--- src/rtl/mem_access_unit_pkg.sv ---
// rtl/mem_access_unit_pkg.sv - shared funct3 codes, FSM states and access size mask
// Purpose: common definitions for the load/store access unit.
// Ports: none (package).
package mem_access_pkg;

  localparam logic [2:0] F3_B  = 3'b000;
  localparam logic [2:0] F3_H  = 3'b001;
  localparam logic [2:0] F3_W  = 3'b010;
  localparam logic [2:0] F3_D  = 3'b011;
  localparam logic [2:0] F3_BU = 3'b100;
  localparam logic [2:0] F3_HU = 3'b101;
  localparam logic [2:0] F3_WU = 3'b110;

  typedef enum logic [1:0] {
    IDLE     = 2'd0,
    BUS_REQ  = 2'd1,
    BUS_WAIT = 2'd2,
    RESP     = 2'd3
  } state_e;

  // Byte-lane mask of an access before it is shifted to its offset.
  function automatic logic [7:0] size_mask(input logic [2:0] funct3);
    logic [7:0] m;
    case (funct3[1:0])
      2'd0:    m = 8'h01;
      2'd1:    m = 8'h03;
      2'd2:    m = 8'h0F;
      default: m = 8'hFF;
    endcase
    return m;
  endfunction

endpackage

--- src/rtl/mem_access_unit_if.sv ---
// rtl/mem_access_unit_if.sv - pipeline-side and bus-side handshake interfaces
// Purpose: bundles the request/response channel from the pipeline and the
//          data-memory bus channel of the access unit.
// mem_pipe_if: req_valid/req_ready/req_we/req_funct3/req_addr/req_wdata,
//              rsp_valid/rsp_ready/rsp_rdata/rsp_fault.
//              master = pipeline, slave = access unit.
// mem_bus_if:  bus_req_valid/bus_req_ready/bus_we/bus_addr/bus_be/bus_wdata,
//              bus_rsp_valid/bus_rdata.
//              master = access unit, slave = memory.
interface mem_pipe_if #(
  parameter int XLEN = 32
);
  logic            req_valid;
  logic            req_ready;
  logic            req_we;
  logic [2:0]      req_funct3;
  logic [XLEN-1:0] req_addr;
  logic [XLEN-1:0] req_wdata;
  logic            rsp_valid;
  logic            rsp_ready;
  logic [XLEN-1:0] rsp_rdata;
  logic            rsp_fault;

  modport master (
    output req_valid, req_we, req_funct3, req_addr, req_wdata, rsp_ready,
    input  req_ready, rsp_valid, rsp_rdata, rsp_fault
  );

  modport slave (
    input  req_valid, req_we, req_funct3, req_addr, req_wdata, rsp_ready,
    output req_ready, rsp_valid, rsp_rdata, rsp_fault
  );
endinterface

interface mem_bus_if #(
  parameter int XLEN = 32
);
  localparam int NBYTES = XLEN / 8;

  logic              bus_req_valid;
  logic              bus_req_ready;
  logic              bus_we;
  logic [XLEN-1:0]   bus_addr;
  logic [NBYTES-1:0] bus_be;
  logic [XLEN-1:0]   bus_wdata;
  logic              bus_rsp_valid;
  logic [XLEN-1:0]   bus_rdata;

  modport master (
    output bus_req_valid, bus_we, bus_addr, bus_be, bus_wdata,
    input  bus_req_ready, bus_rsp_valid, bus_rdata
  );

  modport slave (
    input  bus_req_valid, bus_we, bus_addr, bus_be, bus_wdata,
    output bus_req_ready, bus_rsp_valid, bus_rdata
  );
endinterface

--- src/rtl/mem_access_unit_load_extend.sv ---
// rtl/mem_access_unit_load_extend.sv - load lane shift plus sign/zero extension
// Purpose: combinational extraction of a loaded value from a bus word.
// Ports: i_data   - XLEN bus word (or merged split-access word)
//        i_offset - byte offset of the access inside i_data
//        i_funct3 - load funct3 (size in [1:0], unsigned in [2])
//        o_data   - extended XLEN result
module mem_load_extend #(
  parameter int XLEN = 32
) (
  input  logic [XLEN-1:0]                i_data,
  input  logic [$clog2(XLEN/8)-1:0]      i_offset,
  input  logic [2:0]                     i_funct3,
  output logic [XLEN-1:0]                o_data
);

  logic [XLEN-1:0] w_shifted;
  logic [XLEN-1:0] w_mask;
  logic            w_sign;

  always_comb begin
    int nbits;
    w_shifted = i_data >> {i_offset, 3'b000};
    nbits     = 8 << i_funct3[1:0];
    w_mask    = '0;
    w_sign    = 1'b0;
    for (int i = 0; i < XLEN; i++) begin
      w_mask[i] = (i < nbits);
      if (i == nbits - 1) w_sign = w_shifted[i];
    end
    // A full-XLEN access has an all-ones mask, so ~w_mask adds nothing.
    o_data = w_shifted & w_mask;
    if (!i_funct3[2] && w_sign) o_data = o_data | ~w_mask;
  end

endmodule

--- src/rtl/mem_access_unit.sv ---
// rtl/mem_access_unit.sv - load/store access unit between pipeline and data bus
// Purpose: accepts one load/store at a time, drives a lane-aligned bus beat,
//          and returns extended load data or a fault.
// Ports: clk, rst_n (async active-low)
//        pipe - mem_pipe_if.slave (request/response from the pipeline)
//        bus  - mem_bus_if.master (data-memory bus)
// Option: MEM_ACCESS_MISALIGN_EN - split word-crossing misaligned accesses
//         into two bus beats instead of faulting them.
module mem_access_unit
  import mem_access_pkg::*;
#(
  parameter int XLEN = 32
) (
  input  logic       clk,
  input  logic       rst_n,
  mem_pipe_if.slave  pipe,
  mem_bus_if.master  bus
);

  localparam int NBYTES = XLEN / 8;
  localparam int OFFW   = $clog2(NBYTES);

  localparam logic [1:0] S_IDLE     = 2'(IDLE);
  localparam logic [1:0] S_BUS_REQ  = 2'(BUS_REQ);
  localparam logic [1:0] S_BUS_WAIT = 2'(BUS_WAIT);
  localparam logic [1:0] S_RESP     = 2'(RESP);

  function automatic logic f3_legal(input logic we, input logic [2:0] f3);
    logic ok;
    if (we) begin
      ok = (f3 == F3_B) || (f3 == F3_H) || (f3 == F3_W) ||
           ((XLEN == 64) && (f3 == F3_D));
    end else begin
      ok = (f3 == F3_B) || (f3 == F3_H) || (f3 == F3_W) ||
           (f3 == F3_BU) || (f3 == F3_HU) ||
           ((XLEN == 64) && ((f3 == F3_D) || (f3 == F3_WU)));
    end
    return ok;
  endfunction

  // Lane mask over two consecutive words; upper selects the second word.
  function automatic logic [NBYTES-1:0] lane_mask(input logic [2:0] f3,
                                                 input logic [OFFW-1:0] off,
                                                 input logic upper);
    logic [2*NBYTES-1:0] wide;
    wide = (2*NBYTES)'(size_mask(f3)) << off;
    return upper ? wide[2*NBYTES-1:NBYTES] : wide[NBYTES-1:0];
  endfunction

  function automatic logic [XLEN-1:0] lane_data(input logic [XLEN-1:0] d,
                                               input logic [OFFW-1:0] off,
                                               input logic upper);
    logic [2*XLEN-1:0] wide;
    wide = {{XLEN{1'b0}}, d} << {off, 3'b000};
    return upper ? wide[2*XLEN-1:XLEN] : wide[XLEN-1:0];
  endfunction

  logic [1:0]        r_state;
  logic              r_we;
  logic [2:0]        r_funct3;
  logic [OFFW-1:0]   r_off;
  logic [XLEN-1:0]   r_rsp_rdata;
  logic              r_rsp_fault;
  logic              r_bus_we;
  logic [XLEN-1:0]   r_bus_addr;
  logic [NBYTES-1:0] r_bus_be;
  logic [XLEN-1:0]   r_bus_wdata;

  logic [OFFW-1:0]   w_req_off;
  logic              w_req_legal;
  logic              w_req_misal;
  logic              w_req_fault;
  logic [XLEN-1:0]   w_ext_in;
  logic [OFFW-1:0]   w_ext_off;
  logic [XLEN-1:0]   w_ext_data;

  assign w_req_off   = pipe.req_addr[OFFW-1:0];
  assign w_req_legal = f3_legal(pipe.req_we, pipe.req_funct3);
  assign w_req_misal = (w_req_off & OFFW'((4'd1 << pipe.req_funct3[1:0]) - 4'd1)) != '0;

`ifdef MEM_ACCESS_MISALIGN_EN
  logic              r_split;
  logic              r_beat;
  logic [XLEN-1:0]   r_stage;
  logic [XLEN-1:0]   r_wdata;
  logic              w_req_cross;

  function automatic logic [XLEN-1:0] merge_beats(input logic [XLEN-1:0] hi,
                                                 input logic [XLEN-1:0] lo,
                                                 input logic [OFFW-1:0] off);
    logic [2*XLEN-1:0] wide;
    wide = {hi, lo} >> {off, 3'b000};
    return wide[XLEN-1:0];
  endfunction

  assign w_req_cross = w_req_misal &&
                       ((int'(w_req_off) + (1 << int'(pipe.req_funct3[1:0]))) > NBYTES);
  assign w_req_fault = !w_req_legal;
  // Merged split data is already LSB-aligned, so it is extended at offset 0.
  assign w_ext_in    = r_split ? merge_beats(bus.bus_rdata, r_stage, r_off) : bus.bus_rdata;
  assign w_ext_off   = r_split ? '0 : r_off;
`else
  assign w_req_fault = !w_req_legal || w_req_misal;
  assign w_ext_in    = bus.bus_rdata;
  assign w_ext_off   = r_off;
`endif

  mem_load_extend #(.XLEN(XLEN)) u_load_extend (
    .i_data   (w_ext_in),
    .i_offset (w_ext_off),
    .i_funct3 (r_funct3),
    .o_data   (w_ext_data)
  );

  always_ff @(posedge clk or negedge rst_n) begin
    if (!rst_n) begin
      r_state     <= S_IDLE;
      r_we        <= 1'b0;
      r_funct3    <= '0;
      r_off       <= '0;
      r_rsp_rdata <= '0;
      r_rsp_fault <= 1'b0;
      r_bus_we    <= 1'b0;
      r_bus_addr  <= '0;
      r_bus_be    <= '0;
      r_bus_wdata <= '0;
`ifdef MEM_ACCESS_MISALIGN_EN
      r_split     <= 1'b0;
      r_beat      <= 1'b0;
      r_stage     <= '0;
      r_wdata     <= '0;
`endif
    end else begin
      case (r_state)
        S_IDLE: begin
          if (pipe.req_valid) begin
            r_we        <= pipe.req_we;
            r_funct3    <= pipe.req_funct3;
            r_off       <= w_req_off;
            r_rsp_rdata <= '0;
            r_rsp_fault <= w_req_fault;
            if (w_req_fault) begin
              r_state <= S_RESP;
            end else begin
              r_state     <= S_BUS_REQ;
              r_bus_we    <= pipe.req_we;
              r_bus_addr  <= {pipe.req_addr[XLEN-1:OFFW], {OFFW{1'b0}}};
              r_bus_wdata <= lane_data(pipe.req_wdata, w_req_off, 1'b0);
`ifdef MEM_ACCESS_MISALIGN_EN
              r_wdata     <= pipe.req_wdata;
              r_split     <= w_req_cross;
              r_beat      <= 1'b0;
              // Single-beat loads read the whole word; split beats carry only their lanes.
              r_bus_be    <= (pipe.req_we || w_req_cross) ?
                             lane_mask(pipe.req_funct3, w_req_off, 1'b0) : '1;
`else
              r_bus_be    <= pipe.req_we ? lane_mask(pipe.req_funct3, w_req_off, 1'b0) : '1;
`endif
            end
          end
        end
        S_BUS_REQ: begin
          if (bus.bus_req_ready) r_state <= S_BUS_WAIT;
        end
        S_BUS_WAIT: begin
          if (bus.bus_rsp_valid) begin
`ifdef MEM_ACCESS_MISALIGN_EN
            if (r_split && !r_beat) begin
              r_beat      <= 1'b1;
              r_stage     <= bus.bus_rdata;
              r_bus_addr  <= r_bus_addr + XLEN'(NBYTES);
              r_bus_be    <= lane_mask(r_funct3, r_off, 1'b1);
              r_bus_wdata <= lane_data(r_wdata, r_off, 1'b1);
              r_state     <= S_BUS_REQ;
            end else
`endif
            begin
              if (!r_we) r_rsp_rdata <= w_ext_data;
              r_state <= S_RESP;
            end
          end
        end
        S_RESP: begin
          if (pipe.rsp_ready) r_state <= S_IDLE;
        end
        default: r_state <= S_IDLE;
      endcase
    end
  end

  assign pipe.req_ready    = (r_state == S_IDLE);
  assign pipe.rsp_valid    = (r_state == S_RESP);
  assign pipe.rsp_rdata    = r_rsp_rdata;
  assign pipe.rsp_fault    = r_rsp_fault;
  assign bus.bus_req_valid = (r_state == S_BUS_REQ);
  assign bus.bus_we        = r_bus_we;
  assign bus.bus_addr      = r_bus_addr;
  assign bus.bus_be        = r_bus_be;
  assign bus.bus_wdata     = r_bus_wdata;

endmodule

--- src/flat_wrapper.sv ---
// flat-port wrapper written by rule: the top's interface ports become plain ports
module mem_access_unit_flat import mem_access_pkg::*;
#(
  parameter int XLEN = 32
)
  (clk, rst_n, pipe_req_valid, pipe_req_we, pipe_req_funct3, pipe_req_addr, pipe_req_wdata, pipe_rsp_ready, pipe_req_ready, pipe_rsp_valid, pipe_rsp_rdata, pipe_rsp_fault, bus_bus_req_valid, bus_bus_we, bus_bus_addr, bus_bus_be, bus_bus_wdata, bus_bus_req_ready, bus_bus_rsp_valid, bus_bus_rdata);
  mem_pipe_if #(.XLEN(XLEN)) pipe_i ();
  mem_bus_if #(.XLEN(XLEN)) bus_i ();
  input  logic clk;
  input  logic rst_n;
  input wire logic [$bits(pipe_i.req_valid)-1:0] pipe_req_valid;
  input wire logic [$bits(pipe_i.req_we)-1:0] pipe_req_we;
  input wire logic [$bits(pipe_i.req_funct3)-1:0] pipe_req_funct3;
  input wire logic [$bits(pipe_i.req_addr)-1:0] pipe_req_addr;
  input wire logic [$bits(pipe_i.req_wdata)-1:0] pipe_req_wdata;
  input wire logic [$bits(pipe_i.rsp_ready)-1:0] pipe_rsp_ready;
  output wire logic [$bits(pipe_i.req_ready)-1:0] pipe_req_ready;
  output wire logic [$bits(pipe_i.rsp_valid)-1:0] pipe_rsp_valid;
  output wire logic [$bits(pipe_i.rsp_rdata)-1:0] pipe_rsp_rdata;
  output wire logic [$bits(pipe_i.rsp_fault)-1:0] pipe_rsp_fault;
  output wire logic [$bits(bus_i.bus_req_valid)-1:0] bus_bus_req_valid;
  output wire logic [$bits(bus_i.bus_we)-1:0] bus_bus_we;
  output wire logic [$bits(bus_i.bus_addr)-1:0] bus_bus_addr;
  output wire logic [$bits(bus_i.bus_be)-1:0] bus_bus_be;
  output wire logic [$bits(bus_i.bus_wdata)-1:0] bus_bus_wdata;
  input wire logic [$bits(bus_i.bus_req_ready)-1:0] bus_bus_req_ready;
  input wire logic [$bits(bus_i.bus_rsp_valid)-1:0] bus_bus_rsp_valid;
  input wire logic [$bits(bus_i.bus_rdata)-1:0] bus_bus_rdata;
  assign pipe_i.req_valid = pipe_req_valid;
  assign pipe_i.req_we = pipe_req_we;
  assign pipe_i.req_funct3 = pipe_req_funct3;
  assign pipe_i.req_addr = pipe_req_addr;
  assign pipe_i.req_wdata = pipe_req_wdata;
  assign pipe_i.rsp_ready = pipe_rsp_ready;
  assign pipe_req_ready = pipe_i.req_ready;
  assign pipe_rsp_valid = pipe_i.rsp_valid;
  assign pipe_rsp_rdata = pipe_i.rsp_rdata;
  assign pipe_rsp_fault = pipe_i.rsp_fault;
  assign bus_bus_req_valid = bus_i.bus_req_valid;
  assign bus_bus_we = bus_i.bus_we;
  assign bus_bus_addr = bus_i.bus_addr;
  assign bus_bus_be = bus_i.bus_be;
  assign bus_bus_wdata = bus_i.bus_wdata;
  assign bus_i.bus_req_ready = bus_bus_req_ready;
  assign bus_i.bus_rsp_valid = bus_bus_rsp_valid;
  assign bus_i.bus_rdata = bus_bus_rdata;
  mem_access_unit #(.XLEN(XLEN)) u_core (.clk(clk), .rst_n(rst_n), .pipe(pipe_i), .bus(bus_i));
endmodule
--- config.mk ---
export PLATFORM = asap7
export DESIGN_NAME = mem_access_unit_flat
export DESIGN_NICKNAME = d
export VERILOG_FILES = /design/src/rtl/mem_access_unit_pkg.sv /design/src/rtl/mem_access_unit_if.sv /design/src/rtl/mem_access_unit_load_extend.sv /design/src/rtl/mem_access_unit.sv /design/src/flat_wrapper.sv
export SDC_FILE = /design/constraint.sdc
export NUM_CORES = 1
export LEC_CHECK = 0
export ABC_AREA = 1
export BUFFER_PORTS_ARGS = -buffer_cell BUFx2_ASAP7_75t_R
export CELL_PAD_IN_SITES_DETAIL_PLACEMENT = 1
export CELL_PAD_IN_SITES_GLOBAL_PLACEMENT = 1
export CORE_ASPECT_RATIO = 2
export CORE_MARGIN = 1
export CORE_UTILIZATION = 30
export CORNER = TC
export DETAILED_ROUTE_END_ITERATION = 10
export PLACE_DENSITY_LB_ADDON = 0.1
export RECOVER_POWER = 25
export SETUP_SLACK_MARGIN = 20.0
export SYNTH_ARGS = -nofsm -noshare
export SYNTH_HDL_FRONTEND = slang
export SYNTH_SLANG_ARGS = --single-unit
--- constraint.sdc ---
# times in ps, capacitances in fF
create_clock -name clk -period 300 [get_ports clk]
set_clock_uncertainty 15 [all_clocks]
set_input_delay 0 -clock clk [delete_from_list [all_inputs] [get_ports clk]]
set_output_delay 0 -clock clk [all_outputs]
set_load 2 [all_outputs]
Word-level counts from Yosys, hierarchy flattened
Index checks and enable logic that the tools add are counted.

$add $sub $neg: 2. Multipliers: 0. Divide/modulo/power cells: 0. Magnitude comparators: 32. Equal/unequal tests: 45. Shift operators: 5. Multiplexer cells: 49. Bitwise operators: 5. Reductions and logical operators: 18.

Operator list (number): 6-bit by 32-bit equality test with 1-bit output, first input constant (16); 6-bit by 32-bit < comparator with 1-bit output, first input constant (16); 5-bit by 32-bit equality test with 1-bit output, first input constant (8); 5-bit by 32-bit < comparator with 1-bit output, first input constant (8); 4-bit by 32-bit equality test with 1-bit output, first input constant (4); 4-bit by 32-bit < comparator with 1-bit output, first input constant (4); 32-bit two-way mux (4); 3-bit by 32-bit equality test with 1-bit output, first input constant (2); 3-bit by 32-bit < comparator with 1-bit output, first input constant (2); 32-bit one-hot mux with 2 select lines (1); 1-bit two-way mux (33); 32-bit bitwise AND (1); 2-bit by 32-bit equality test with 1-bit output, first input constant (1); 32-bit zero test (1); 1-bit by 32-bit < comparator with 1-bit output, first input constant (1); 2-bit by 32-bit < comparator with 1-bit output, first input constant (1); 32-bit inverter (1); 32-bit bitwise OR (1); 32-bit by 5-bit left shift with 32-bit output (1); 4-bit by 2-bit left shift with 32-bit output, first input constant (1); 32-bit by 5-bit >> shifter with 32-bit output (1); 32-bit by 2-bit subtractor with 32-bit output, second input constant (1); 8-bit two-way mux (3); 8-bit one-hot mux with 3 select lines (1); 24 further kinds (43).

Register bits after elaboration: 108. Latch bits: 0. Bits in writable memories: 0. ROM bits: 0. Logic and storage cells: 166. Memories kept: 0.

Logic depth before layout (Yosys ltp)
Gate-level depths: netlist of the first run.

Depth in word-level cells: 40. Mapped depth: 10. Gate-level depth less buffers: 8.

Hierarchy
Synthesis of the first run repeated with hierarchy kept, for this count alone.

Cells, all modules: 872. Area total of the unflattened synthesis: 107.644 µm².

By module, submodules not included: mem_access_unit (times used 1, cells an instance 716, area an instance 92.393 µm², seq. area each 40.941 µm²); mem_load_extend (times used 1, cells an instance 156, area an instance 15.251 µm², seq. area each 0.000 µm²).

Worst setup path after synthesis of the first run
Ideal clock, no wire load.

Path kind: reg2reg. Start point: reg u_core.r_state[1]. End point: reg u_core.r_rsp_rdata[11], in the netlist u_core.pipe.rsp_rdata[11]. Data arrival time: 266.8 ps. Required time: 258.2 ps. Setup slack: -8.5 ps. Stages on the path, launching flop included: 9. Buffers on the path: 1. Period minus slack after synthesis: 308.5 ps. Cells stage by stage: DFFASRHQNx1 -> INVx2 -> AND3x1 -> AO21x1 -> NOR2x2 -> INVx4 -> BUFx3 -> NAND2x1 -> OAI21x1.

Cells in the longest elaborated chain, start to end: 3. Elaborated cells between the ends (all ways): 8. Classes of those cells: 4 x eq/ne; 1 x mux; 3 x reduce/logical.

RTL lines: from (decl) (line mem_access_unit.sv:58) `logic [1:0] r_state;`; from (signal assigned) (line mem_access_unit.sv:117) `r_state <= S_IDLE;`; from (signal assigned) (line mem_access_unit.sv:143) `r_state <= S_RESP;`; from (signal assigned) (line mem_access_unit.sv:145) `r_state <= S_BUS_REQ;`; 2-bit equality test or 2-bit zero test (tied branches) (line mem_access_unit.sv:134) `case (r_state)`; 2-bit != test (no source line) or 2-bit nonzero test (tied branches); 4-bit AND reduction (no source line); to (signal assigned) (line mem_access_unit.sv:178) `if (!r_we) r_rsp_rdata <= w_ext_data;`; to (decl) (line mem_access_unit.sv:62) `logic [XLEN-1:0] r_rsp_rdata;`.

Several ways; a longest one is shown, not always the timed one. A chain may end at the register's enable or synchronous reset.

Worst setup path after layout of the first run
Start point: reg u_core.r_off[0]. End point: reg u_core.r_rsp_rdata[14], in the netlist u_core.pipe.rsp_rdata[14].

Cells in the longest elaborated chain, start to end: 38. Elaborated cells between the ends (all ways): 40. Classes of those cells: 1 x shift; 36 x mux; 2 x bitwise; 1 x reduce/logical.

RTL lines: from (decl) (line mem_access_unit.sv:61) `logic [OFFW-1:0] r_off;`; from (signal assigned) (line mem_access_unit.sv:139) `r_off <= w_req_off;`; 32-bit by 5-bit >> shifter with 32-bit output * (line mem_access_unit_load_extend.sv:22) `w_shifted = i_data >> {i_offset, 3'b000};`; 1-bit two-way mux (32 in series) (line mem_access_unit_load_extend.sv:28) `if (i == nbits - 1) w_sign = w_shifted[i];`; 1-bit logical AND (line mem_access_unit_load_extend.sv:32) `if (!i_funct3[2] && w_sign) o_data = o_data | ~w_mask;`; 32-bit two-way mux * (line mem_access_unit_load_extend.sv:32); 32-bit two-way mux * (line mem_access_unit.sv:178); 32-bit two-way mux * (line mem_access_unit.sv:166) `if (bus.bus_rsp_valid) begin`; 32-bit one-hot mux with 2 select lines * (line mem_access_unit.sv:134).

Mark *: on every way between the ends. The rest lies on a longest branch, timed or not. The select of a mux whose other input is x is not followed.

==> metrics.md, run 1 <==
| Metric | Value |
|---|---|
| Via count | `8,505` |
| WL per Instance | `1.89 um` |
| Post-synth top flop | `DFFASRHQNx1` |
| CP Launch Type | `flip-flop` |
| H-tree depth | `3` |
| Setup TNS | `0 ps` |
| Syn Area/Cell | `0.130 um2` |
| Largest net degree at the start of global routing | `51` |
| CP Max Fanout | `32` |
| Die Width | `14.5 um` |
| Setup ws final | `~20 ps` |
| Post-synth cell types | `29` |
| Post-synthesis async set-or-reset flop share | `100%` |
| FF-to-FF setup slack | `20 ps` |
| FILL cells | `2,266` |
| Fin area | `141 um2` |
| Starting DRT DRC Count | `165` |
| Power density over the cells | `approximately 18,000 nW/um2` |
| Worst slew margin | `a little over a third` |
| IO Pins | `roughly 210` |
| Hold Crit Start | `pipe_req_wdata[22]` |
| CTS Buffer Depth | `2` |
| Worst-margin pin slew | `206 ps` |
| Port Buffer Count | `208` |
| Highest clock rate | `about 3600 MHz` |
| Total gr overflow | `0` |
| Final Hold Fails | `0` |
| Die height | `27.0 um` |
| Synth top area cells | `DFFASRHQNx1 44%, AO21x1 8.1%, NAND2x1 6.4%` |
| Reg2reg end | `u_core.pipe.rsp_rdata[14]$_DFFE_PN0P_` |
| Crit path time final | `280 ps` |
| Number of max-cap violations | `0` |
| Most instantiated cells after synthesis | `129 x INVx1, 108 x DFFASRHQNx1, 86 x AO21x1, 68 x NAND2x1, 48 x AOI21x1` |
| Endpoint, Worst Hold | `u_core.bus.bus_wdata[22]$_DFFE_PN0P_` |
| Syn. warnings | `1` |
| CTS root buffer | `BUFx8` |
| Final period util | `93.4%` |
| Synthesized area | `93.4 um2` |
| DR DRC count | `0` |
| Layout Cells excl Fill | `1,490` |
| Largest area contributor in the synthesized netlist | `DFFASRHQNx1` |
| Post-place instance area | `117 um2` |
| RSZ-0062 raised after global routing | `yes` |
| Count of pins over their slew limit | `0` |
| Die ar. | `390 um2` |
| RD Place Congestion | `0.538` |
| Crit. End Element | `flip-flop` |
| Crit Path Class | `reg -> reg` |
| Hpwl dp | `1.89 mm` |
| M2 WL | `1.23 mm` |
| R2r startpoint | `u_core.r_off[0]$_DFFE_PN0P_` |
| M4 WL | `234 um` |
| Setup WS pre-CTS | `11.9 ps` |
| Area fraction of the dominant cell type after synthesis | `between 40% and 50%` |
| Area growth syn-to-layout | `50.6%` |
| Min Hold Slack | `1.47 ps` |
| Sequential share of the synthesized area | `43.8%` |
| Critical Path RT | `around 340 ps` |
| DRT Wirelength | `2.82 mm` |
| Clock transition at path regs | `20 ps` |
| Hold/Removal Path Class | `in -> reg` |
| Core footprint | `309 um2` |
| DRT Pass-1 Iters | `3` |
| Post-layout util | `a little under half` |
| GR Util All Layers | `8.73%` |
| Nets | `1,407` |
| Hold Crit Depth | `6` |
| Lkg Pwr | `between 100 and 150 nW` |
| Final setup violating endpoints | `0` |
| First-pass GRT wire length | `4.40 mm` |
| Vias/cell | `around 5.7` |
| Status | `finished clean` |
| Ant diodes | `0` |
| #FFs+latches synth | `108` |
| Share of layout cells above drive strength 1 | `45.4%` |
| Post-Syn Instances | `717` |
| Std-Cell Rows | `92` |
| CTS sink cnt | `108` |
| TritonCTS clock tree | `done` |
| Num CTS Buffers | `9` |
| Effective utilization at floorplan | `30.3%` |
| WP data arrival | `approximately 320 ps` |
| Detail Route Antenna Nets | `0` |
| Wire length on M3 | `approximately 1.3 mm` |
| Worst-case reg-to-reg path depth | `7` |
| Vias in the first global route | `8,539` |
| Power Total | `2.55 mW` |
| Clock latency on the worst-skew pair | `between 50 and 60 ps` |
| Placed cell count | `1,193` |
| Most common cell in the netlist | `INVx1` |
| Worst VDD drop | `between 6 and 7 mV` |
[flip-flops by register name, summed over array words and instances (netlist names)]
name / count
u_core.bus.bus_wdata: 32
u_core.pipe.rsp_rdata: 32
u_core.bus.bus_addr: 30
u_core.bus.bus_be: 4
u_core.r_funct3: 3
u_core.r_off: 2
u_core.r_state: 2
u_core.bus.bus_we: 1
u_core.pipe.rsp_fault: 1
u_core.r_we: 1
[power by group]
| group | switching (mW) | internal, mW | total (mW) | leakage, nW |
|---|---|---|---|---|
| Clock | 0.151 | 0.148 | 0.299 | 3.41 |
| Combinational | 0.864 | 0.660 | 1.52 | 81.6 |
| Sequential | 0.0788 | 0.645 | 0.724 | 17.6 |
[worst max-delay path by stage]
stage / from / end / depth (start not counted)
finish: u_core.r_off[0]$_DFFE_PN0P_ / u_core.pipe.rsp_rdata[14]$_DFFE_PN0P_ / 7
global route: u_core.r_off[0]$_DFFE_PN0P_ / u_core.pipe.rsp_rdata[11]$_DFFE_PN0P_ / 7
floorplan: u_core.r_state[1]$_DFFE_PN0P_ / u_core.pipe.rsp_rdata[11]$_DFFE_PN0P_ / 8
global placement: u_core.r_state[1]$_DFFE_PN0P_ / u_core.pipe.rsp_rdata[28]$_DFFE_PN0P_ / 7
CTS: u_core.r_off[0]$_DFFE_PN0P_ / u_core.pipe.rsp_rdata[11]$_DFFE_PN0P_ / 7
detailed placement: u_core.r_state[1]$_DFFE_PN0P_ / u_core.pipe.rsp_rdata[13]$_DFFE_PN0P_ / 7
[repair_timing]
item | CTS | global route
hold buffers | 244 | 29
pin swaps | 0 | 1
setup buffers | 4 | 3
hold endpoints to repair | 147 | 29
resized for setup | 0 | 14
setup endpoints to repair | 20 | 59
cloned | 0 | 1
[critical path, cell delays in order (launching register included)]
cell	delay (ps)
DFFASRHQNx1	74
BUFx6f	30
BUFx6f	27
AND2x2	37
AO21x1	22
OA21x2	25
AOI21x1	15
OAI21x1	11
[kinds of logic after synthesis]
family / count (synthesis) / share of synthesized area, %
simple gates: 196 / 18.9
compound gates: 227 / 26.3
other cells: 2 / 0.0936
flops: 108 / 43.8
buf+inv: 184 / 10.9
[layout make-up]
class | count | area, um2 | area share (%)
clock buffer | 12 | 2.16 | 1.53
clock inverter | 4 | 0.350 | 0.249
inverter | 136 | 6.18 | 4.39
multi-input combinational | 423 | 42.2 | 30.0
sequential | 108 | 40.9 | 29.1
tap | 184 | 5.37 | 3.81
tie | 110 | 4.81 | 3.42
timing repair buffer | 512 | 38.6 | 27.4
timing repair inverter | 1 | 0.102 | 0.0725
[per-layer routing]
metal / GRT usage (%) / vias up
M1: - / 3348
M2: 20.9 / 4684
M3: 16.4 / 400
M4: 3.22 / 71
M5: 2.48 / 2
M6: 0 / 0
M7: 0 / -
[placed cells by master, fill, tap and decap left out, drive strengths merged, types with 13 or more instances in the layout]
cell and count:
OA21 13, AND2 25, OAI22 19, NOR2 47, INV 141, AO21 86, BUF 524, AOI21 48
NAND2 73, DFFASRHQN 108, AND3 46, TIEHI 108, OAI21 37
Note: power is estimated with default switching activity, not from simulation.
==> run 2, diff against run 1 <==
--- a/config.mk
+++ b/config.mk
@@ -7,15 +7,13 @@
 export LEC_CHECK = 0
 export ABC_AREA = 1
 export BUFFER_PORTS_ARGS = -buffer_cell BUFx2_ASAP7_75t_R
-export CELL_PAD_IN_SITES_DETAIL_PLACEMENT = 1
-export CELL_PAD_IN_SITES_GLOBAL_PLACEMENT = 1
 export CORE_ASPECT_RATIO = 2
 export CORE_MARGIN = 1
 export CORE_UTILIZATION = 30
 export CORNER = TC
 export DETAILED_ROUTE_END_ITERATION = 10
-export PLACE_DENSITY_LB_ADDON = 0.1
 export RECOVER_POWER = 25
+export REMOVE_ABC_BUFFERS = 1
 export SETUP_SLACK_MARGIN = 20.0
 export SYNTH_ARGS = -nofsm -noshare
 export SYNTH_HDL_FRONTEND = slang
==> metrics.md, run 2 (same netlist as run 1, synthesis figures left out) <==
| Metric | Value |
|---|---|
| Status | `finished, violations left (was finished clean)` |
| Failing checks | `slew limit` |
| Ant diodes | `0 (unchanged)` |
| P_sw | `1.10 mW (was 1.09 mW)` |
| Effective utilization at floorplan | `30.3% (unchanged)` |
| CP Max Fanout | `50 (was 32)` |
| Highest clock rate | `3550 MHz (was 3570 MHz)` |
| GR Util M3 | `14.9% (was 16.4%)` |
| CTS sink cnt | `108 (unchanged)` |
| Power density over the cells | `18,200 nW/um2 (was 18,100 nW/um2)` |
| CP Launch Type | `flip-flop (unchanged)` |
| GR Util All Layers | `8.03% (was 8.73%)` |
| RSZ-0062 raised after global routing | `yes (unchanged)` |
| Worst VDD drop | `5.86 mV (was 6.20 mV)` |
| Lkg Pwr | `101 nW (was 103 nW)` |
| Critical Path RT | `323 ps (was 338 ps)` |
| Hold Crit Start | `bus_bus_rdata[1] (was pipe_req_wdata[22])` |
| IO Pins | `211 (unchanged)` |
| Num CTS Buffers | `9 (unchanged)` |
| H-tree depth | `3 (unchanged)` |
| Number of max-cap violations | `0 (unchanged)` |
| Hold Crit Depth | `6 (unchanged)` |
| Grt peak-use layer | `M2 (unchanged)` |
| Vias in the first global route | `8,000 (was 8,539)` |
| Total internal power | `1.46 mW (was 1.45 mW)` |
| Comb power frac | `60.4% (was 59.9%)` |
| Net Sw Frac | `42.9% (about the same)` |
| Flop pwr share | `28.3% (was 28.4%)` |
| Hold/Removal Path Class | `in -> reg (unchanged)` |
| RD Place Congestion | `0.557 (was 0.538)` |
| Commonest cells after routing, fill and taps aside | `481 x BUFx2, 129 x INVx1, 108 x DFFASRHQNx1, 108 x TIEHIx1, 86 x AO21x1 (was 483 x BUFx2, 129 x INVx1, 108 x DFFASRHQNx1, 108 x TIEHIx1, 85 x AO21x1)` |
| DR DRC count | `0 (unchanged)` |
| Vias/cell | `5.88 (was 5.71)` |
| Area growth syn-to-layout | `50.6% (about the same)` |
| FILL cells | `1,470 (was 2,266)` |
| Final Hold Fails | `0 (unchanged)` |
| Clock latency on the worst-skew pair | `58 ps (about the same)` |
| Via count | `8,775 (was 8,505)` |
| FF-to-FF setup slack | `18 ps (was 20 ps)` |
| Starting DRT DRC Count | `138 (was 165)` |
| M4 Use GR | `2.92% (was 3.22%)` |
| R2r startpoint | `u_core.r_state[1]$_DFFE_PN0P_ (was u_core.r_off[0]$_DFFE_PN0P_)` |
| Die ar. | `390 um2 (unchanged)` |
| Hpwl dp | `1.79 mm (was 1.89 mm)` |
| CTS root buffer | `BUFx8 (unchanged)` |
| Count of pins over their slew limit | `82 (was 0)` |
| M2 Track Usage GR | `19.9% (was 20.9%)` |
| Reg2reg end | `u_core.bus.bus_addr[21]$_DFFE_PN0P_ (was u_core.pipe.rsp_rdata[14]$_DFFE_PN0P_)` |
| Crit. End Element | `flip-flop (unchanged)` |
| Total gr overflow | `0 (unchanged)` |
| Crit Path Class | `reg -> reg (unchanged)` |
| Detail Route Antenna Nets | `0 (unchanged)` |
| DRT Pass-1 Iters | `4 (was 3)` |
| Die height | `27.0 um (unchanged)` |
| Largest net degree at the start of global routing | `82 (was 51)` |
| WP data arrival | `305 ps (was 318 ps)` |
| First-pass GRT wire length | `4.07 mm (was 4.40 mm)` |
| DRT Wirelength | `2.65 mm (was 2.82 mm)` |
| Final period util | `93.9% (was 93.4%)` |
| Nets | `1,409 (was 1,407)` |
| Setup WS pre-CTS | `14.1 ps (was 11.9 ps)` |
| Endpoint, Worst Hold | `u_core.pipe.rsp_rdata[1]$_DFFE_PN0P_ (was u_core.bus.bus_wdata[22]$_DFFE_PN0P_)` |
| Crit path time final | `282 ps (was 280 ps)` |
| Die Width | `14.5 um (unchanged)` |
| TritonCTS clock tree | `done (unchanged)` |
| Final setup violating endpoints | `0 (unchanged)` |
| Clock power share | `11.3% (was 11.7%)` |
| Worst-case reg-to-reg path depth | `4 (was 7)` |
| Core footprint | `309 um2 (unchanged)` |
| Post-layout util | `45.6% (about the same)` |
| Std-Cell Rows | `92 (unchanged)` |
| Port Buffer Count | `208 (unchanged)` |
| WL per Instance | `1.77 um (was 1.89 um)` |
| Most common cell after layout, fill and taps aside | `BUFx2 (unchanged)` |
| Clock transition at path regs | `21 ps (was 20 ps)` |
| Worst-margin pin slew | `373 ps (was 206 ps)` |
| Share of layout cells above drive strength 1 | `45.4% (about the same)` |
| Setup ws final | `18.2 ps (was 19.9 ps)` |
| CTS Buffer Depth | `2 (unchanged)` |
| Worst slew margin | `-16.6% (was 35.6%)` |
==> run 2: power by group through the flow <==
stage	clock network [mW]	registers (mW)	logic (mW)
6_report	0.289	0.725	1.55
5_1_grt	0.307	0.734	1.63
4_1_cts	0.295	0.723	1.51
3_5_place_dp	0	0.740	1.39
3_3_place_gp	0	0.738	1.38
2_1_floorplan	0	0.771	0.937
==> run 2: what timing repair did <==
action                                  CTS  global route
resized for setup                         1             7
endpoints found under the setup margin   18            69
hold endpoints to repair                134            27
hold buffers                            244            27
cloned                                    0             2
pin swaps                                 0             1
setup buffers                             3             4
==> run 2: through the flow <==
step                hold slack [ps]  std cells  instance area (um2)  TNS (ps)  total power [mW]
floorplan                     -36.2        777                 94.1    -18940              1.71
global placement             -0.699       1196                  118         0              2.12
detailed placement            0.707       1196                  118         0              2.12
CTS                           -8.47       1459                  138         0              2.53
global route                  0.985       1492                  141         0              2.67
finish                         1.73       1492                  141         0              2.56
==> run 2: how the worst max path moves through the flow <==
stage / depth (start not counted) / slack (ps) / endpoint / from
final: 4 / 18 / u_core.bus.bus_addr[21]$_DFFE_PN0P_ / u_core.r_state[1]$_DFFE_PN0P_
after global routing: 8 / 16 / u_core.pipe.rsp_rdata[19]$_DFFE_PN0P_ / u_core.r_off[0]$_DFFE_PN0P_
after CTS: 7 / 20 / u_core.pipe.rsp_rdata[5]$_DFFE_PN0P_ / u_core.r_off[0]$_DFFE_PN0P_
after detailed placement: 7 / 14 / u_core.pipe.rsp_rdata[29]$_DFFE_PN0P_ / u_core.r_state[1]$_DFFE_PN0P_
after global placement: 7 / 19 / u_core.pipe.rsp_rdata[29]$_DFFE_PN0P_ / u_core.r_state[1]$_DFFE_PN0P_
after floorplan: 5 / -250 / u_core.bus.bus_wdata[10]$_DFFE_PN0P_ / u_core.r_state[0]$_DFFE_PN0P_
==> run 2: layout make-up <==
type	count	area [um2]	share of cell area [%]
multi-input combinational	423	42.2	30.0
sequential	108	40.9	29.1
timing repair buffer	515	38.8	27.6
inverter	136	6.17	4.38
tap	184	5.37	3.81
tie	110	4.81	3.42
clock buffer	12	2.03	1.44
clock inverter	4	0.379	0.269
==> run 2: worst max-delay path, cell delays in order (launching register included) <==
cell,delay (ps)
DFFASRHQNx1,79
AND3x2,46
BUFx6f,36
AND3x1,37
AO21x1,18
==> run 2: metal layers <==
layer | vias to the layer above | share of wire (%) | wire, um
M4 | 45 | 13 | 336
M2 | 4768 | 41 | 1080
M5 | 0 | 1.7 | 46
M7 | - | 0 | 0
M3 | 610 | 45 | 1190
M1 | 3352 | - | -
M6 | 0 | 0 | 0
==> run 3, diff against run 2 <==
--- a/config.mk
+++ b/config.mk
@@ -12,6 +12,7 @@
 export CORE_UTILIZATION = 30
 export CORNER = TC
 export DETAILED_ROUTE_END_ITERATION = 10
+export PLACE_DENSITY = 0.59
 export RECOVER_POWER = 25
 export REMOVE_ABC_BUFFERS = 1
 export SETUP_SLACK_MARGIN = 20.0
==> metrics.md, run 3 (same netlist as run 1, synthesis figures left out) <==
| Metric | Value |
|---|---|
| FILL cells | `1,543 (was 1,470)` |
| CP max stage delay | `77 ps (was 79 ps)` |
| DRT Pass-1 Iters | `4 (unchanged)` |
| WL per Instance | `1.82 um (was 1.77 um)` |
| DR DRC count | `0 (unchanged)` |
| IO Pins | `211 (unchanged)` |
| WP data arrival | `303 ps (was 305 ps)` |
| Vias/cell | `5.92 (was 5.88)` |
| Num CTS Buffers | `9 (unchanged)` |
| Critical Path RT | `326 ps (was 323 ps)` |
| Total gr overflow | `0 (unchanged)` |
| CTS sink cnt | `108 (unchanged)` |
| CP Max Fanout | `12 (was 50)` |
| Worst-margin pin slew | `206 ps (was 373 ps)` |
| Port Buffer Count | `208 (unchanged)` |
| Die ar. | `390 um2 (unchanged)` |
| Power density over the cells | `18,000 nW/um2 (was 18,200 nW/um2)` |
| Detail Route Antenna Nets | `0 (unchanged)` |
| Highest clock rate | `3610 MHz (was 3550 MHz)` |
| Post-place instance area | `118 um2 (about the same)` |
| Final setup violating endpoints | `0 (unchanged)` |
| Top cell by count, worst path | `BUFx3` |
| Vias in the first global route | `8,234 (was 8,000)` |
| Final period util | `92.3% (was 93.9%)` |
| CTS root buffer | `BUFx8 (unchanged)` |
| Crit Path Class | `reg -> reg (unchanged)` |
| Worst VDD drop | `5.35 mV (was 5.86 mV)` |
| Number of max-cap violations | `0 (unchanged)` |
| Power Total | `2.53 mW (was 2.56 mW)` |
| Lkg Pwr | `101 nW (about the same)` |
| Die height | `27.0 um (unchanged)` |
| R2r startpoint | `u_core.r_state[1]$_DFFE_PN0P_ (unchanged)` |
| Count of pins over their slew limit | `0 (was 82)` |
| M4 WL | `343 um (was 336 um)` |
| Hpwl dp | `1.83 mm (was 1.79 mm)` |
| RD Place Congestion | `0.552 (was 0.557)` |
| Die Width | `14.5 um (unchanged)` |
| Fin area | `141 um2 (about the same)` |
| Commonest cells after routing, fill and taps aside | `481 x BUFx2, 129 x INVx1, 108 x DFFASRHQNx1, 108 x TIEHIx1, 86 x AO21x1 (unchanged)` |
| Clock transition at path regs | `20 ps (was 21 ps)` |
| Layout Cells excl Fill | `1,495 (was 1,492)` |
| GR Util All Layers | `8.35% (was 8.03%)` |
| Hold/Removal Path Class | `in -> reg (unchanged)` |
| M2 WL | `1.09 mm (was 1.08 mm)` |
| Core footprint | `309 um2 (unchanged)` |
| Effective utilization at floorplan | `30.3% (unchanged)` |
| Std-Cell Rows | `92 (unchanged)` |
| CP Launch Point | `u_core.r_state[1]$_DFFE_PN0P_ (unchanged)` |
| Hold Crit Start | `pipe_req_funct3[2] (was bus_bus_rdata[1])` |
| Placed cell count | `1,202 (was 1,196)` |
| CP Launch Type | `flip-flop (unchanged)` |
| Largest net degree at the start of global routing | `51 (was 82)` |
| Final Hold Fails | `0 (unchanged)` |
| First-pass GRT wire length | `4.22 mm (was 4.07 mm)` |
| DRT Wirelength | `2.73 mm (was 2.65 mm)` |
| H-tree depth | `3 (unchanged)` |
| Wire length on M3 | `1.24 mm (was 1.19 mm)` |
| Crit path time final | `277 ps (was 282 ps)` |
| Ant diodes | `0 (unchanged)` |
| Nets | `1,412 (was 1,409)` |
| Crit-path slowest cell | `DFFASRHQNx1 (unchanged)` |
| Worst-path cell chain | `BUFx3 -> AND3x1 -> NAND2x2 -> BUFx3 -> AND2x2 -> AO21x1 (was AND3x2 -> BUFx6f -> AND3x1 -> AO21x1)` |
| Clock latency on the worst-skew pair | `57 ps (was 58 ps)` |
| Most common cell after layout, fill and taps aside | `BUFx2 (unchanged)` |
| Via count | `8,855 (was 8,775)` |
| RSZ-0062 raised after global routing | `yes (unchanged)` |
| Share of layout cells above drive strength 1 | `45.5% (was 45.4%)` |
| CTS Buffer Depth | `2 (unchanged)` |
| Starting DRT DRC Count | `192 (was 138)` |
| Status | `finished clean (was finished, violations left)` |
| Worst slew margin | `35.7% (was -16.6%)` |
| Area growth syn-to-layout | `51.0% (was 50.6%)` |
| TritonCTS clock tree | `done (unchanged)` |
| Crit. End Element | `flip-flop (unchanged)` |
| Post-layout util | `45.7% (was 45.6%)` |
run 3: cell types whose count changed in the layout (fill, tap and decap cells not counted), moves of 2 or more:
cell / before / now
BUFx6f: 4 / 9
BUFx4: 3 / 0
BUFx10: 2 / 0
BUFx12f: 2 / 0
BUFx3: 25 / 27
INVx6: 2 / 0
run 3: worst paths after layout:
| kind | to | slack, ps | cells after the start |
|---|---|---|---|
| setup / recovery | u_core.bus.bus_wdata[23]$_DFFE_PN0P_ | 23 | 6 |
| hold reg to reg | u_core.pipe.rsp_rdata[2]$_DFFE_PN0P_ | 43 | 1 |
| setup reg to reg | u_core.bus.bus_wdata[23]$_DFFE_PN0P_ | 23 | 6 |
| min in group asynchronous | u_core.pipe.rsp_rdata[21]$_DFFE_PN0P_ | 8 | 5 |
| hold / removal | u_core.r_funct3[2]$_DFFE_PN0P_ | 3 | 5 |
| max in group asynchronous | u_core.bus.bus_addr[5]$_DFFE_PN0P_ | 172 | 6 |
run 3: report_power, final:
part,internal [mW],total [mW],switching [mW]
Clock,0.135,0.289,0.154
Combinational,0.657,1.52,0.859
Sequential,0.645,0.727,0.0818
Total,1.44,2.53,1.09
run 3: per-layer routing:
metal / share of wire [%] / vias up / GRT usage (%)
M1: - / 3358 / -
M2: 40 / 4801 / 20.7
M3: 45 / 652 / 15.7
M4: 13 / 44 / 2.87
M5: 1.9 / 0 / 1.81
M6: 0 / 0 / 0
M7: 0 / - / 0
run 3: cell type report:
type	instances	area [um2]	share of cell area [%]
multi-input cells	423	42.2	29.9
flip-flops and latches	108	40.9	29.0
repair buffers	518	39.0	27.7
inverters	136	6.14	4.35
well taps	184	5.37	3.80
tie cells	110	4.81	3.41
clock buffers	12	2.00	1.42
clock inverters	4	0.583	0.413
run 3: what timing repair did:
item                                   in CTS  in global routing
setup buffers                               2                  5
pin swaps                                   0                  1
hold buffers                              245                 25
endpoints found under the hold margin     215                 25
setup endpoints to repair                  34                 74
gates resized for setup                     1                  8
run 3: metrics by stage:
step           setup TNS, ps  setup slack [ps]  hold WS (ps)
2_1_floorplan         -18940              -250         -36.2
3_3_place_gp               0              18.7        -0.454
3_5_place_dp               0              16.9         0.160
4_1_cts                    0              19.2         -10.4
5_1_grt                    0              17.4         0.342
6_report                   0              23.1          3.30
run 3: worst max-delay path: cells and delay by family (launching register included):
family	cells	cell delay [ps]
AND/OR/NAND/NOR	3	81
flip-flops	1	77
AO/OA/AOI/OAI	1	15
buffers and inverters	2	68
